==> config.mk <==
export PLATFORM = asap7
export DESIGN_NAME = multicycle_control_unit
export DESIGN_NICKNAME = d
export VERILOG_FILES = /design/src/rtl/multicycle_control_unit_pkg.sv /design/src/rtl/multicycle_control_unit_wait_timer.sv /design/src/rtl/multicycle_control_unit.sv
export SDC_FILE = /design/constraint.sdc
export NUM_CORES = 1
export LEC_CHECK = 0
export BUFFER_PORTS_ARGS = -buffer_cell BUFx4_ASAP7_75t_R
export CAP_MARGIN = 0
export CORE_UTILIZATION = 60
export CORNER = TC
export CTS_BUF_LIST = BUFx2_ASAP7_75t_R BUFx4_ASAP7_75t_R BUFx8_ASAP7_75t_R
export CTS_CLUSTER_DIAMETER = 25
export CTS_CLUSTER_SIZE = 8
export DETAILED_ROUTE_END_ITERATION = 6
export PLACE_DENSITY = 0.89
export SLEW_MARGIN = 20
export SYNTH_ARGS = -nofsm -noshare
export SYNTH_HDL_FRONTEND = slang
export SYNTH_HIERARCHICAL = 1
export SYNTH_MINIMUM_KEEP_SIZE = 0
export SYNTH_SLANG_ARGS = --single-unit
==> constraint.sdc <==
# times in ps, capacitances in fF
create_clock -name clk -period 530 [get_ports clk]
set_clock_uncertainty 10 [all_clocks]
set_input_delay 79.5 -clock clk [delete_from_list [all_inputs] [get_ports clk]]
set_output_delay 79.5 -clock clk [all_outputs]
set_load 5 [all_outputs]
==> src/rtl/multicycle_control_unit_pkg.sv <==
`default_nettype none
// ============================================================================
//  Package     : mcu_pkg
//  Description : Shared encodings for the multi-cycle MIPS control unit:
//                state codes, opcodes and datapath select encodings.
//  Revision    : 1.0  initial release
// ============================================================================
package mcu_pkg;

  typedef enum logic [3:0] {
    S_FETCH  = 4'd0,
    S_DECODE = 4'd1,
    S_MEMADR = 4'd2,
    S_MEMRD  = 4'd3,
    S_MEMWB  = 4'd4,
    S_MEMWR  = 4'd5,
    S_REX    = 4'd6,
    S_RWB    = 4'd7,
    S_BRANCH = 4'd8,
    S_IEX    = 4'd9,
    S_IWB    = 4'd10,
    S_JUMP   = 4'd11,
    S_TRAP   = 4'd12
  } state_e;

  localparam logic [5:0] OP_RTYPE = 6'h00;
  localparam logic [5:0] OP_J     = 6'h02;
  localparam logic [5:0] OP_BEQ   = 6'h04;
  localparam logic [5:0] OP_ADDI  = 6'h08;
  localparam logic [5:0] OP_ANDI  = 6'h0C;
  localparam logic [5:0] OP_ORI   = 6'h0D;
  localparam logic [5:0] OP_LH    = 6'h21;
  localparam logic [5:0] OP_LW    = 6'h23;
  localparam logic [5:0] OP_LHU   = 6'h25;
  localparam logic [5:0] OP_SW    = 6'h2B;

  localparam logic [1:0] ALUOP_ADD   = 2'b00;
  localparam logic [1:0] ALUOP_SUB   = 2'b01;
  localparam logic [1:0] ALUOP_FUNCT = 2'b10;
  localparam logic [1:0] ALUOP_LOGIC = 2'b11;

  localparam logic [1:0] SRCB_RT      = 2'b00;
  localparam logic [1:0] SRCB_FOUR    = 2'b01;
  localparam logic [1:0] SRCB_IMM     = 2'b10;
  localparam logic [1:0] SRCB_IMM_SH2 = 2'b11;

  localparam logic [1:0] PCSRC_ALU    = 2'b00;
  localparam logic [1:0] PCSRC_ALUOUT = 2'b01;
  localparam logic [1:0] PCSRC_JUMP   = 2'b10;

  localparam logic [1:0] LOAD_WORD   = 2'b00;
  localparam logic [1:0] LOAD_HALF_S = 2'b01;
  localparam logic [1:0] LOAD_HALF_U = 2'b10;

  // Load width/extension selected by the load opcode; anything else is a word
  function automatic logic [1:0] load_kind_of(input logic [5:0] op);
    if (op == OP_LH)       return LOAD_HALF_S;
    else if (op == OP_LHU) return LOAD_HALF_U;
    else                   return LOAD_WORD;
  endfunction

endpackage
`default_nettype wire

==> src/rtl/multicycle_control_unit_wait_timer.sv <==
`default_nettype none
// ============================================================================
//  Module      : mcu_wait_timer
//  Description : Counts consecutive memReady-low cycles while a memory access
//                state is active and flags the cycle at which the limit is hit.
//  Revision    : 1.0  initial release
// ============================================================================
module mcu_wait_timer #(
  parameter int WAIT_MAX = 15
) (
  input  logic clk,
  input  logic reset,
  input  logic active,
  input  logic mem_ready,
  output logic limit_hit
);

  localparam logic [7:0] C_LAST = 8'(WAIT_MAX - 1);

  logic [7:0] cnt_q;
  logic [7:0] cnt_d;

  // A ready in the limit cycle is a completion, so the compare needs ready low
  assign limit_hit = active & ~mem_ready & (cnt_q == C_LAST);

  // Count stalled cycles; clear on completion, timeout or leaving the state
  always_comb begin
    cnt_d = 8'd0;
    if (active && !mem_ready && !limit_hit) cnt_d = cnt_q + 8'd1;
  end

  // Counter register
  always_ff @(posedge clk) begin
    if (reset) cnt_q <= 8'd0;
    else       cnt_q <= cnt_d;
  end

endmodule
`default_nettype wire

==> src/rtl/multicycle_control_unit.sv <==
`default_nettype none
// ============================================================================
//  Module      : multicycle_control_unit
//  Description : Multi-cycle control FSM for a MIPS subset (R-type, ADDI,
//                ANDI, ORI, LW, LH, LHU, SW, BEQ). Sequences fetch, decode,
//                execute, memory and writeback; stalls on memReady and traps
//                on illegal opcodes or memory timeout.
//                Optional: define MCU_JUMP_EN to execute J (opcode 0x02).
//  Revision    : 1.0  initial release
// ============================================================================
module multicycle_control_unit
  import mcu_pkg::*;
#(
  parameter int OPCODE_W = 6,
  parameter int WAIT_MAX = 15,
  parameter int STATE_W  = 4
) (
  input  logic                clk,
  input  logic                reset,
  input  logic [OPCODE_W-1:0] opcode,
  input  logic                memReady,
  output logic                pcWrite,
  output logic                pcWriteCond,
  output logic                iorD,
  output logic                memRead,
  output logic                memWrite,
  output logic                irWrite,
  output logic                memToReg,
  output logic                regDst,
  output logic                regWrite,
  output logic                aluSrcA,
  output logic [1:0]          aluSrcB,
  output logic [1:0]          aluOp,
  output logic [1:0]          pcSource,
  output logic [1:0]          loadKind,
  output logic                illegalOp,
  output logic                memTimeout,
  output logic [STATE_W-1:0]  state
);

  state_e              state_q, state_d;
  logic [OPCODE_W-1:0] op_q, op_d;
  logic                illegal_q, illegal_d;
  logic                timeout_q, timeout_d;

  logic timer_active;
  logic limit_hit;
  logic pc_write_raw, pc_write_cond_raw, mem_write_raw, ir_write_raw, reg_write_raw;

  assign timer_active = (state_q == S_FETCH) || (state_q == S_MEMRD) || (state_q == S_MEMWR);

  mcu_wait_timer #(
    .WAIT_MAX (WAIT_MAX)
  ) u_wait_timer (
    .clk       (clk),
    .reset     (reset),
    .active    (timer_active),
    .mem_ready (memReady),
    .limit_hit (limit_hit)
  );

  // Next-state, opcode latch and sticky fault flags
  always_comb begin
    state_d   = state_q;
    op_d      = op_q;
    illegal_d = illegal_q;
    timeout_d = timeout_q;
    case (state_q)
      S_FETCH: begin
        if (memReady) state_d = S_DECODE;
        else if (limit_hit) begin
          state_d   = S_TRAP;
          timeout_d = 1'b1;
        end
      end
      S_DECODE: begin
        op_d = opcode;
        case (opcode)
          OPCODE_W'(OP_RTYPE): state_d = S_REX;
          OPCODE_W'(OP_ADDI),
          OPCODE_W'(OP_ANDI),
          OPCODE_W'(OP_ORI):   state_d = S_IEX;
          OPCODE_W'(OP_LW),
          OPCODE_W'(OP_LH),
          OPCODE_W'(OP_LHU),
          OPCODE_W'(OP_SW):    state_d = S_MEMADR;
          OPCODE_W'(OP_BEQ):   state_d = S_BRANCH;
`ifdef MCU_JUMP_EN
          OPCODE_W'(OP_J):     state_d = S_JUMP;
`endif
          default: begin
            state_d   = S_TRAP;
            illegal_d = 1'b1;
          end
        endcase
      end
      S_MEMADR: state_d = (op_q == OPCODE_W'(OP_SW)) ? S_MEMWR : S_MEMRD;
      S_MEMRD, S_MEMWR: begin
        if (memReady) state_d = (state_q == S_MEMRD) ? S_MEMWB : S_FETCH;
        else if (limit_hit) begin
          state_d   = S_TRAP;
          timeout_d = 1'b1;
        end
      end
      S_MEMWB:  state_d = S_FETCH;
      S_REX:    state_d = S_RWB;
      S_RWB:    state_d = S_FETCH;
      S_IEX:    state_d = S_IWB;
      S_IWB:    state_d = S_FETCH;
      S_BRANCH: state_d = S_FETCH;
`ifdef MCU_JUMP_EN
      S_JUMP:   state_d = S_FETCH;
`endif
      default:  state_d = S_TRAP;
    endcase
  end

  // State, latched opcode and flag registers
  always_ff @(posedge clk) begin
    if (reset) begin
      state_q   <= S_FETCH;
      op_q      <= '0;
      illegal_q <= 1'b0;
      timeout_q <= 1'b0;
    end else begin
      state_q   <= state_d;
      op_q      <= op_d;
      illegal_q <= illegal_d;
      timeout_q <= timeout_d;
    end
  end

  // Control outputs decoded from the current state and latched opcode
  always_comb begin
    pc_write_raw      = 1'b0;
    pc_write_cond_raw = 1'b0;
    mem_write_raw     = 1'b0;
    ir_write_raw      = 1'b0;
    reg_write_raw     = 1'b0;
    iorD              = 1'b0;
    memRead           = 1'b0;
    memToReg          = 1'b0;
    regDst            = 1'b0;
    aluSrcA           = 1'b0;
    aluSrcB           = SRCB_RT;
    aluOp             = ALUOP_ADD;
    pcSource          = PCSRC_ALU;
    loadKind          = LOAD_WORD;
    case (state_q)
      S_FETCH: begin
        memRead      = 1'b1;
        aluSrcB      = SRCB_FOUR;
        ir_write_raw = memReady;
        pc_write_raw = memReady;
      end
      S_DECODE: aluSrcB = SRCB_IMM_SH2;
      S_MEMADR: begin
        aluSrcA = 1'b1;
        aluSrcB = SRCB_IMM;
      end
      S_MEMRD: begin
        memRead  = 1'b1;
        iorD     = 1'b1;
        loadKind = load_kind_of(6'(op_q));
      end
      S_MEMWB: begin
        reg_write_raw = 1'b1;
        memToReg      = 1'b1;
        loadKind      = load_kind_of(6'(op_q));
      end
      S_MEMWR: begin
        mem_write_raw = 1'b1;
        iorD          = 1'b1;
      end
      S_REX: begin
        aluSrcA = 1'b1;
        aluOp   = ALUOP_FUNCT;
      end
      S_RWB: begin
        reg_write_raw = 1'b1;
        regDst        = 1'b1;
      end
      S_IEX: begin
        aluSrcA = 1'b1;
        aluSrcB = SRCB_IMM;
        aluOp   = (op_q == OPCODE_W'(OP_ADDI)) ? ALUOP_ADD : ALUOP_LOGIC;
      end
      S_IWB: reg_write_raw = 1'b1;
      S_BRANCH: begin
        aluSrcA           = 1'b1;
        aluOp             = ALUOP_SUB;
        pc_write_cond_raw = 1'b1;
        pcSource          = PCSRC_ALUOUT;
      end
`ifdef MCU_JUMP_EN
      S_JUMP: begin
        pc_write_raw = 1'b1;
        pcSource     = PCSRC_JUMP;
      end
`endif
      default: ;
    endcase
  end

  // Reset abandons any in-flight access, so no write may escape while it is high
  assign pcWrite     = pc_write_raw      & ~reset;
  assign pcWriteCond = pc_write_cond_raw & ~reset;
  assign memWrite    = mem_write_raw     & ~reset;
  assign irWrite     = ir_write_raw      & ~reset;
  assign regWrite    = reg_write_raw     & ~reset;

  assign illegalOp  = illegal_q;
  assign memTimeout = timeout_q;
  assign state      = STATE_W'(state_q);

endmodule
`default_nettype wire

# [Word level (Yosys, flattened, before mapping)]
# Cells that the tools add are included.
[classes] muxes=23 n_bitwise=10 addsub=1 eq_ne=23 n_reduce_logical=22
[op_table] op="== test 6 bit (second input constant)" count=7
[op_table] op="one-hot mux 4 bit (7 select lines)" count=1
[op_table] op="== test 6 x 4 -> 1 bit (second input constant)" count=4
[op_table] op="== test 4 x 3 -> 1 bit (second input constant)" count=4
[op_table] op="one-hot mux 4 bit (4 select lines)" count=1
[op_table] op="== test 4 bit (second input constant)" count=3
[op_table] op="two-way mux 4 bit" count=3
[op_table] op="one-hot mux 2 bit (3 select lines)" count=2
[op_table] op="OR reduction 4 bit" count=3
[op_table] op="two-way mux 1 bit" count=10
[op_table] op="OR reduction 2 bit" count=5
[op_table] op="OR reduction 3 bit" count=3
[op_table] op="OR reduction 9 bit" count=1
[op_table] op="adder 8 x 1 -> 8 bit (second input constant)" count=1
[op_table] op="== test 4 x 2 -> 1 bit (second input constant)" count=2
[op_table] op="== test 8 x 4 -> 1 bit (second input constant)" count=1
[op_table] op="two-way mux 2 bit" count=4
[op_table] op="AND 1 bit" count=6
[op_table] op="== test 6 x 3 -> 1 bit (second input constant)" count=1
[op_table] op="zero test 6 bit" count=1
[op_table] op="two-way mux 3 bit" count=2
[op_table] op="== test 4 x 1 -> 1 bit (second input constant)" count=1
[op_table] op="zero test 4 bit" count=1
[op_table] op="inverter 1 bit" count=4
[op_table] op="other kinds (5)" count=8
[totals] inputBits=9 elab_cells=84 output_inout_bits=24 register_bits=20

# [Logic depth before layout (Yosys ltp)]
# Gate-level depths: netlist (run 1).
[depth] depth_word=9 depth_mapped=11 ltp_nobuf=10

# [Hierarchy]
# The synthesis (run 1) kept the hierarchy.
[by_module_without_submodules] mod="multicycle_control_unit" cells_each=135 area_each_um2=14.740 seq_area_each_um2=3.499 instances=1
[by_module_without_submodules] mod="mcu_wait_timer" cells_each=39 area_each_um2=5.555 seq_area_each_um2=2.333 instances=1

# [Least setup slack after synthesis (run 1)]
# OpenSTA, ideal clock, no wires.
[synth_path] path_type="reg-to-reg" from="reg state_q[1], in the netlist state[1]" to="reg state_q[2], in the netlist state[2]" synth_period_minus_slack_ps=326.2 n_path_buf=0 setup_slack_ps=203.8 setup_time_ps=5.7 path_stages_with_launch=11 t_arrival_ps=310.6 required_ps=514.3 path_cell_list="DFFHQNx1 > XOR2x2 > AND2x2 > OA21x2 > INVx1 > NOR3x1 > AND3x1 > AO21x1 > AO32x1 > AO22x1 > OA21x2"
[synth_between] elab_chain_len=8 elab_cells_between_ends=22 cone_classes="eq/ne (10); mux (5); bitwise (2); reduce/logical (5)"
[synth_rtl] element="start: declaration" line_no="multicycle_control_unit.sv:41" text="state_e state_q, state_d;"
[synth_rtl] element="start signal: assignment" line_no="multicycle_control_unit.sv:126" text="state_q <= state_d;"
[synth_rtl] element="== test 4 x 2 -> 1 bit / zero test 4 bit (equally long branches)" line_no="multicycle_control_unit.sv:50" text="assign timer_active = (state_q == S_FETCH) || (state_q == S_MEMRD) || (state_q == S_MEMWR);"
[synth_rtl] element="logical OR 1 bit" line_no="multicycle_control_unit.sv:50"
[synth_rtl] element="logical OR 1 bit *" line_no="multicycle_control_unit.sv:50"
[synth_rtl] element="via timer_active" line_no="multicycle_control_unit.sv:46" text="logic timer_active;"
[synth_rtl] element="AND 1 bit * (2 in a row)" line_no="multicycle_control_unit_wait_timer.sv:24" text="assign limit_hit = active & ~mem_ready & (cnt_q == C_LAST);"
[synth_rtl] element="via limit_hit" line_no="multicycle_control_unit.sv:47" text="logic limit_hit;"
[synth_rtl] element="two-way mux 4 bit *"
[synth_rtl] element="two-way mux 4 bit (on tied branches)"
[synth_rtl] element="one-hot mux 4 bit (7 select lines) *" line_no="multicycle_control_unit.sv:68" text="case (state_q)"
# Mark *: on every way through the listed nets, which the timed path passes. The rest lies on a longest branch.
# A chain may end at the register's enable or synchronous reset.

# [Final worst setup path (run 1)]
[layout_path] from="reg state_q[2], in the netlist state[2]" to="out regWrite"
[layout_between] elab_chain_len=4 elab_cells_between_ends=6 cone_classes="eq/ne (3); mux (1); bitwise (1); reduce/logical (1)"
[layout_rtl] element="== test 4 x 3 -> 1 bit / == test 4 bit (equally long branches)" line_no="multicycle_control_unit.sv:149" text="case (state_q)"
[layout_rtl] element="OR reduction 3 bit (no source line) *"
[layout_rtl] element="two-way mux 1 bit *" line_no="multicycle_control_unit.sv:149"
[layout_rtl] element="AND 1 bit *" line_no="multicycle_control_unit.sv:210" text="assign regWrite = reg_write_raw & ~reset;"
[layout_rtl] element="end: declaration" line_no="multicycle_control_unit.sv:30" text="output logic regWrite,"
# Mark *: on every way between the ends. The rest lies on a longest branch, timed or not.

==> summary.md, run 1 <==
| Metric | Value |
|---|---|
| Run status | completed |
| # diodes | 0 |
| Gr ovfl total | 0 |
| FF-to-FF End | state[2] |
| Critical Path Start Type | register |
| Gp weighted congestion | 0.494 |
| Worst-Margin Slew | 124 ps |
| Crit end category | output pin |
| Crit path to | regWrite |
| Fin. Hold Viols | 0 |
| Vias per cell | 6.74 |
| Clk sinks | 20 |
| P per Cell Area | 4860 mW/mm2 |
| Gate power share | 34.9% |
| Final Cycle Share | 81.1% |
| M2 wire length | 142 um |
| Clock Power Share | 18.7% |
| Max IR drop VDD | 2.90 mV |
| Syn Inst Count | 174 |
| CTS tree | done |
| Hold slack final | 56.5 ps |
| Post-route DRC violation count | 0 |
| Fillers | 184 |
| Total CTS buffers | 3 |
| Total setup buffers inserted after CTS | 0 |
| CTS clk-pin slew, worst paths | 38 ps |
| Primary FF master, synth | DFFHQNx1 |
| Worst Path Arrival | 340 ps |
| Int Power | 75.0 uW |
| Sw Pwr | 40.9 uW |
| Die height | 7.82 um |
| Sequential share of power | 46.5% |
| WL/cell | 1.62 um |
| YS warnings | 33 |
| I/O pin cnt | 33 |
| Die width | 7.82 um |
| Worst-path fanout max | 13 |
| Largest family of logic cells by synthesized area | simple AND/OR/NAND/NOR gates |
| DR WL M4 | 36 um |
| Initial Util | 61.9% |
| Area grow syn2layout | 17.6% |
| Setup TNS | 0 ps |
| Die ar. | 61.1 um2 |
| Top cells by area, synth | DFFHQNx1 29%, AND3x1 6.9%, OA211x2 6.3% |
| Ys async rst share | 0% |
| Sw frac | 35.3% |
| Final #Nets | 207 |
| Hold WC Path Type | input pin to register |
| DRT Wirelength | 387 um |
| Mean Syn Cell Area | 0.117 um2 |
| CTS root buf | BUFx2 |
| Most common cell after layout, fill and taps aside | BUFx4 |
| Achievable Freq | 2330 MHz |
| Reg area | 5.83 um2 |
| Crit path launch | state[2] |
| Footprint of the multi-input gates | 12.3 um2 |
| Max-slew headroom | 61.2% |
| Adder-Cell Fraction of Synth Area | 0.647% |
| RSZ-0062 raised after global routing | no |
| Maxcap violations | 0 |
| Worst Hold Launch | opcode[0] |
| Post-CTS sizing | 0 |
| Synthesis-stage register bit count | 20 |
| Vias | 1611 |
| Leakage | 23.9 nW |
| Mapped Area | 20.3 um2 |
| First-pass GRT wire length | 653 um |
| Finish-stage setup viols | 0 |
| Vias in the first global route | 1551 |
| Reg2reg start | state[1] |
| Final HPWL DP | 298 um |
| Commonest cells after routing, fill and taps aside | 31 x BUFx4, 20 x DFFHQNx1, 16 x INVx1, 16 x AND3x1, 13 x AND2x2 |
| Req. time, crit path | 441 ps |
| Clock Latency Late Sink | 48 ps |
| Port buffer count | 31 |
| Register-to-Register Path Depth | 10 |
| Proportion of layout cells with a drive suffix above 1 | 42.1% |
| FF-to-FF setup slack | 151 ps |
| Synth area leader | DFFHQNx1 |
| Top cell type's share of synthesized area | 28.7% |
| Register area share after synthesis | 28.7% |
| Largest net degree at the start of global routing | 16 |
| Final ANT Viol Nets | 0 |
| Drt pass-1 iters | 2 |
| Starting DRT DRC Count | 41 |
| Max clock buf depth | 2 |
| Post-synthesis xor/xnor area fraction | 2.37% |
| Max Slew Vio Count | 0 |
| Worst setup path class | register to output pin |
| Cell Rows | 21 |
| Core area | 32.8 um2 |
| Post-synthesis compound-gate area fraction | 21.5% |
| Fin crit period | 430 ps |
| Gr usage total | 8.08% |
| Tot Pwr | 116 uW |
| H-Tree Depth | 1 |
| M3 routed WL | 193 um |
| Syn nets | 183 |
| Distinct cell type count after synthesis | 35 |
| Simple-gate share of the synthesized area | 36.1% |
| Post-CTS Hold Buffers | 0 |
## sequential cells by signal (all words and copies together) (netlist names)
| signal | count |
|---|---|
| state | 4 |
| memTimeout | 1 |
| illegalOp | 1 |
| op_q | 6 |
| u_wait_timer/cnt_q | 8 |
## per-stage QoR
stage	worst slack, ps	instance area [um2]	cells	utilization (%)
2_1_floorplan	204	20.3	174	-
3_3_place_gp	162	23.6	235	72.0
3_5_place_dp	155	23.6	235	72.0
4_1_cts	103	23.9	239	72.9
5_1_grt	89.7	23.9	239	72.9
6_report	100	23.9	239	72.9
## worst min-delay path by stage
stage	end	cells after the start
floorplan	u_wait_timer/cnt_q[7]	2
global placement	memTimeout	2
detailed placement	memTimeout	2
CTS	op_q[0]	2
global route	op_q[0]	2
finish	op_q[0]	2
## power by group through the flow
stage,Sequential [mW],Combinational [mW],Clock [mW]
6_report,0.0539,0.0404,0.0217
5_1_grt,0.0541,0.0418,0.0231
4_1_cts,0.0538,0.0405,0.0217
3_5_place_dp,0.0559,0.0403,0
3_3_place_gp,0.0558,0.0399,0
2_1_floorplan,0.0532,0.0340,0
## cells by family after synthesis
kind of cell,after synthesis
simple gates,77
compound gates,40
buf+inv,32
flops,20
xor+xnor,3
fa+ha+maj,1
other cells,1
## per-layer routing
metal  track usage [%]  up-vias  part of all wire [%]
M5                1.87        0                   3.6
M2                17.5      841                    37
M1                   -      653                     -
M6                   0        0                     0
M7                   0        -                     0
M4                2.92       20                   9.3
M3                17.0       97                    50
## worst max-delay path, cell delays in order, from the launching register on
cell and delay (ps):
DFFHQNx1 99, INVx1 60, AND2x2 41, AO21x1 21
AO21x1 20, AND2x2 19, BUFx4 31
## cell usage after synthesis (3+ instances only)
cell and instances:
XOR2x2 3, AND2x2 13, OA21x2 11, AND4x1 6, OAI21x1 3, BUFx6f 3
NAND2x1 12, OR4x1 3, OA211x2 11, NOR2x1 7, INVx1 16, AND3x1 16
OR3x1 8, BUFx2 8, DFFHQNx1 20, AO21x1 8
## layout make-up
class | count | share of cell area [%]
Multi-Input combinational cell | 121 | 51.5
Sequential cell | 20 | 24.4
Timing Repair Buffer | 31 | 13.3
Tap cell | 42 | 5.13
Inverter | 20 | 4.28
Clock buffer | 3 | 0.916
Clock inverter | 1 | 0.305
Tie cell | 1 | 0.183
Note: power is estimated with default switching activity, not from simulation.
==> run 2, diff against run 1 <==
- CORE_UTILIZATION: 60 -> 57
- PLACE_DENSITY: 0.89 -> 0.85
- clock period: 530 -> 450 ps (I/O delays scaled with it)
==> summary.md, run 2 (synthesis gave the netlist of run 1 again) <==
| Metric | Value |
|---|---|
| RSZ-0062 raised after global routing | no |
| M3 usage | 16.0% |
| Post-CTS sizing | 0 |
| Area grow syn2layout | 18.5% |
| CTS clk-pin slew, worst paths | 40 ps |
| Final HPWL DP | 300 um |
| Clk sinks | 20 |
| Run status | completed |
| Fin crit period | 396 ps |
| H-Tree Depth | 1 |
| Commonest cells after routing, fill and taps aside | 31 x BUFx4, 20 x DFFHQNx1, 16 x INVx1, 16 x AND3x1, 13 x AND2x2 |
| Vias in the first global route | 1551 |
| CP max stage delay | 99 ps |
| Gr usage total | 7.93% |
| Post-Place Cells | 237 |
| Vias | 1603 |
| WL/cell | 1.59 um |
| Die width | 7.97 um |
| Worst path bufs/invs | 2 |
| Largest net degree at the start of global routing | 16 |
| CP max-delay cell | DFFHQNx1 |
| Drt pass-1 iters | 2 |
| Setup TNS | 0 ps |
| Most common cell after layout, fill and taps aside | BUFx4 |
| DRT Wirelength | 384 um |
| Hold WC Path Type | input pin to register |
| Max clock buf depth | 2 |
| CTS tree | done |
| Post-CTS Hold Buffers | 0 |
| Total CTS buffers | 3 |
| Gr busiest metal | M2 |
| Worst-Margin Slew | 124 ps |
| GR Util M4 | 2.80% |
| Gp weighted congestion | 0.505 |
| Die ar. | 63.5 um2 |
| Gr ovfl total | 0 |
| Worst Path Arrival | 319 ps |
| Die height | 7.97 um |
| Non-Filler Instances | 241 |
| Leakage | 24.3 nW |
| Largest reg by FF count | u_wait_timer/cnt_q |
| Final Cycle Share | 88.1% |
| Core area | 33.7 um2 |
| Clock Latency Late Sink | 49 ps |
| Final #Nets | 209 |
| Cell Rows | 21 |
| Worst path cell trace | INVx1, AND2x2, AO21x1, AO21x1, AND2x2, BUFx4 |
| # diodes | 0 |
| Critical Path Start Type | register |
| Crit path max-delay family | flip-flops |
| Maxcap violations | 0 |
| Worst-path fanout max | 13 |
| Req. time, crit path | 373 ps |
| Port buffer count | 31 |
| Post-route DRC violation count | 0 |
| Vias per cell | 6.65 |
| Max Slew Vio Count | 0 |
| Max-slew headroom | 61.4% |
| Finish-stage setup viols | 0 |
| Total setup buffers inserted after CTS | 0 |
| GRT M2 Usage | 18.0% |
| Final ANT Viol Nets | 0 |
| Worst setup path class | register to output pin |
| Fin. Hold Viols | 0 |
| Largest register FFs | 8 |
| CTS root buf | BUFx2 |
| Max IR drop VDD | 1.68 mV |
| Hold slack final | 43.4 ps |
| I/O pin cnt | 33 |
| First-pass GRT wire length | 648 um |
| Starting DRT DRC Count | 40 |
| Proportion of layout cells with a drive suffix above 1 | 42.7% |
| P per Cell Area | 5690 mW/mm2 |
| Achievable Freq | 2520 MHz |
| Initial Util | 60.3% |
| Crit end category | output pin |
run 2: cell types whose count changed in the layout (fill, tap and decap cells not counted):
cell	previous run	this run
BUFx3	0	2
run 2: where the power goes:
part           internal [mW]  leakage, nW  switching [mW]
clock                0.00787        0.281          0.0177
combinational         0.0236         19.6          0.0245
sequential            0.0573         4.43         0.00574
run 2: final timing paths:
| path | start | end | slack (ps) | depth (start not counted) |
|---|---|---|---|---|
| setup / recovery | state[2] | regWrite | 54 | 6 |
| hold / removal | opcode[0] | op_q[0] | 43 | 2 |
| setup reg to reg | state[2] | state[2] | 86 | 10 |
| hold reg to reg | memTimeout | memTimeout | 56 | 2 |
run 2: cell type report:
class / instances / area [um2]
Clock inverter: 1 / 0.0729
Tie cell: 1 / 0.0437
Multi-Input combinational cell: 121 / 12.3
Sequential cell: 20 / 5.83
Clock buffer: 3 / 0.219
Timing Repair Buffer: 33 / 3.34
Inverter: 20 / 1.02
Tap cell: 42 / 1.22
Fill cell: 197 / 9.64
run 2: per-stage QoR:
step	utilization [%]	setup slack (ps)	area, um2	power [mW]
after floorplan	-	124	20.3	0.103
after global placement	70.5	92.9	23.8	0.113
after detailed placement	70.5	86.0	23.8	0.113
after CTS	71.4	54.9	24.0	0.137
after global routing	71.4	42.6	24.0	0.140
final	71.4	53.7	24.0	0.137
run 2: metal layers:
metal	part of all wire, %	wire (um)
M4	8.6	33
M6	0	0
M3	49	188
M7	0	0
M5	2.9	11
M2	39	151
run 2: worst register-to-register path, stage by stage (launching register included):
cell and delay (ps):
DFFHQNx1 95, XOR2x2 53, AND2x2 23, OA21x2 24
INVx1 16, NOR3x1 25, AND3x1 29, AO21x1 16
AO32x1 23, AO22x1 22, OA21x2 22
==> run 3, diff against run 2 <==
==> constraint.sdc (replaced) <==
# times in ps, capacitances in fF
create_clock -name clk -period 450 [get_ports clk]
set_clock_uncertainty 10 [all_clocks]
set_input_delay 0 -clock clk [delete_from_list [all_inputs] [get_ports clk]]
set_output_delay 0 -clock clk [all_outputs]
set_load 5 [all_outputs]
==> summary.md, run 3 (synthesis gave the netlist of run 1 again) <==
| Metric | Value |
|---|---|
| Run status | completed |
| Final Cycle Share | 78.5% |
| Worst Hold Depth | 5 |
| Req. time, crit path | 490 ps |
| Port buffer count | 31 |
| Vias | 1705 |
| Final HPWL DP | 303 um |
| Starting DRT DRC Count | 65 |
| Die ar. | 63.5 um2 |
| CTS clk-pin slew, worst paths | 38 ps |
| Fillers | 168 |
| Vias in the first global route | 1626 |
| Worst-Margin Slew | 121 ps |
| Register-to-Register Path Depth | 10 |
| Initial Util | 60.3% |
| Hold slack final | 7.87 ps |
| Clk sinks | 20 |
| First-pass GRT wire length | 687 um |
| Final setup margin | 96.6 ps |
| Total CTS buffers | 3 |
| # diodes | 0 |
| DR WL M4 | 41 um |
| Sink of the worst hold path | u_wait_timer/cnt_q[6] |
| FF-to-FF setup slack | 97 ps |
| Final #Nets | 226 |
| Hold WC Path Type | input pin to register |
| Sw Pwr | 48.5 uW |
| Cell Rows | 21 |
| Largest reg by FF count | u_wait_timer/cnt_q |
| Die width | 7.97 um |
| Max IR drop VDD | 1.62 mV |
| GRT M2 Usage | 18.4% |
| I/O pin cnt | 33 |
| Largest net degree at the start of global routing | 16 |
| Leakage | 25.5 nW |
| Largest register FFs | 8 |
| Int Power | 90.7 uW |
| Fin. Hold Viols | 0 |
| P per Cell Area | 5510 mW/mm2 |
| WL/cell | 1.60 um |
| Max Slew Vio Count | 0 |
| Max clock buf depth | 2 |
| Most common cell after layout, fill and taps aside | BUFx4 |
| Clock Power Share | 18.0% |
| Clock Latency Late Sink | 48 ps |
| Final ANT Viol Nets | 0 |
| Gr busiest metal | M2 |
| Worst Path Arrival | 393 ps |
| Vias per cell | 6.61 |
| Gp weighted congestion | 0.517 |
| GR Util M4 | 2.87% |
| Sequential share of power | 44.7% |
| Core area | 33.7 um2 |
| H-Tree Depth | 1 |
| Max-slew headroom | 62.1% |
| Post-CTS sizing | 0 |
| Critical Path Start Type | register |
| Proportion of layout cells with a drive suffix above 1 | 47.2% |
| M2 wire length | 150 um |
| Worst-path fanout max | 10 |
| Worst Hold Launch | reset |
| RSZ-0062 raised after global routing | no |
| Worst setup path class | register to register |
| Gate power share | 37.2% |
| Die height | 7.97 um |
| DRT Wirelength | 412 um |
| Post-route DRC violation count | 0 |
| Achievable Freq | 2830 MHz |
| Drt pass-1 iters | 4 |
| M3 routed WL | 203 um |
| Fin crit period | 353 ps |
| FF-to-FF End | state[2] |
| Crit end category | register |
| Maxcap violations | 0 |
| Gr ovfl total | 0 |
| Reg2reg start | state[0] |
| Setup TNS | 0 ps |
| Area of all placed cells without fillers | 25.3 um2 |
| Gr usage total | 8.47% |
| M3 usage | 17.6% |
| Placed cell area | 23.8 um2 |
| Area grow syn2layout | 24.6% |
| DP Worst Slack | 103 ps |
| Finish-stage setup viols | 0 |
| CTS root buf | BUFx2 |
| Commonest cells after routing, fill and taps aside | 31 x BUFx4, 20 x BUFx2, 20 x DFFHQNx1 |
| CTS tree | done |
| Sw frac | 34.9% |
-- run 3: how the worst max path moves through the flow --
stage                     startpoint       end  depth (start not counted)
final                       state[0]  state[2]                         10
after global routing        state[0]  state[2]                         10
after CTS                   state[0]  state[2]                         10
after detailed placement    state[0]  state[2]                         10
after global placement      state[0]  state[2]                         10
after floorplan             state[1]  state[2]                         10
-- run 3: timing repair --
| item | CTS | global route |
|---|---|---|
| endpoints found under the hold margin | 15 | 0 |
| setup buffers | 0 | 0 |
| hold buffers | 17 | 0 |
-- run 3: critical path: stages, from the launching register on --
cell and delay, ps:
DFFHQNx1 99, INVx6 20, AND2x2 28, OA21x2 25
INVx1 17, NOR3x1 26, AND3x1 28, AO21x1 21
AO32x1 31, AO22x1 26, OA21x2 24
-- run 3: final cells by class --
cell class	instances	area, um2	area share, %
multi-input combinational	121	12.3	48.6
sequential	20	5.83	23.1
timing repair buffer	50	4.58	18.1
tap	42	1.22	4.84
inverter	20	1.02	4.04
clock buffer	3	0.219	0.865
clock inverter	1	0.0729	0.288
tie	1	0.0437	0.173
-- run 3: routing by layer --
| layer | vias up | share of wire, % |
|---|---|---|
| M1 | 691 | - |
| M2 | 888 | 36 |
| M3 | 106 | 49 |
| M4 | 20 | 10 |
| M5 | 0 | 4.1 |
| M6 | 0 | 0 |
| M7 | - | 0 |
-- run 3: power groups by stage --
stage | logic [mW] | clock network, mW | registers, mW
2_1_floorplan | 0.0401 | 0 | 0.0627
3_3_place_gp | 0.0485 | 0 | 0.0646
3_5_place_dp | 0.0488 | 0 | 0.0647
4_1_cts | 0.0516 | 0.0251 | 0.0623
5_1_grt | 0.0537 | 0.0267 | 0.0626
6_report | 0.0518 | 0.0251 | 0.0623
-- run 3: stage by stage --
stage | utilization, % | power (mW) | instances
2_1_floorplan | - | 0.103 | 174
3_3_place_gp | 70.5 | 0.113 | 237
4_1_cts | 75.1 | 0.139 | 258
3_5_place_dp | 70.5 | 0.113 | 237
6_report | 75.1 | 0.139 | 258
5_1_grt | 75.1 | 0.143 | 258
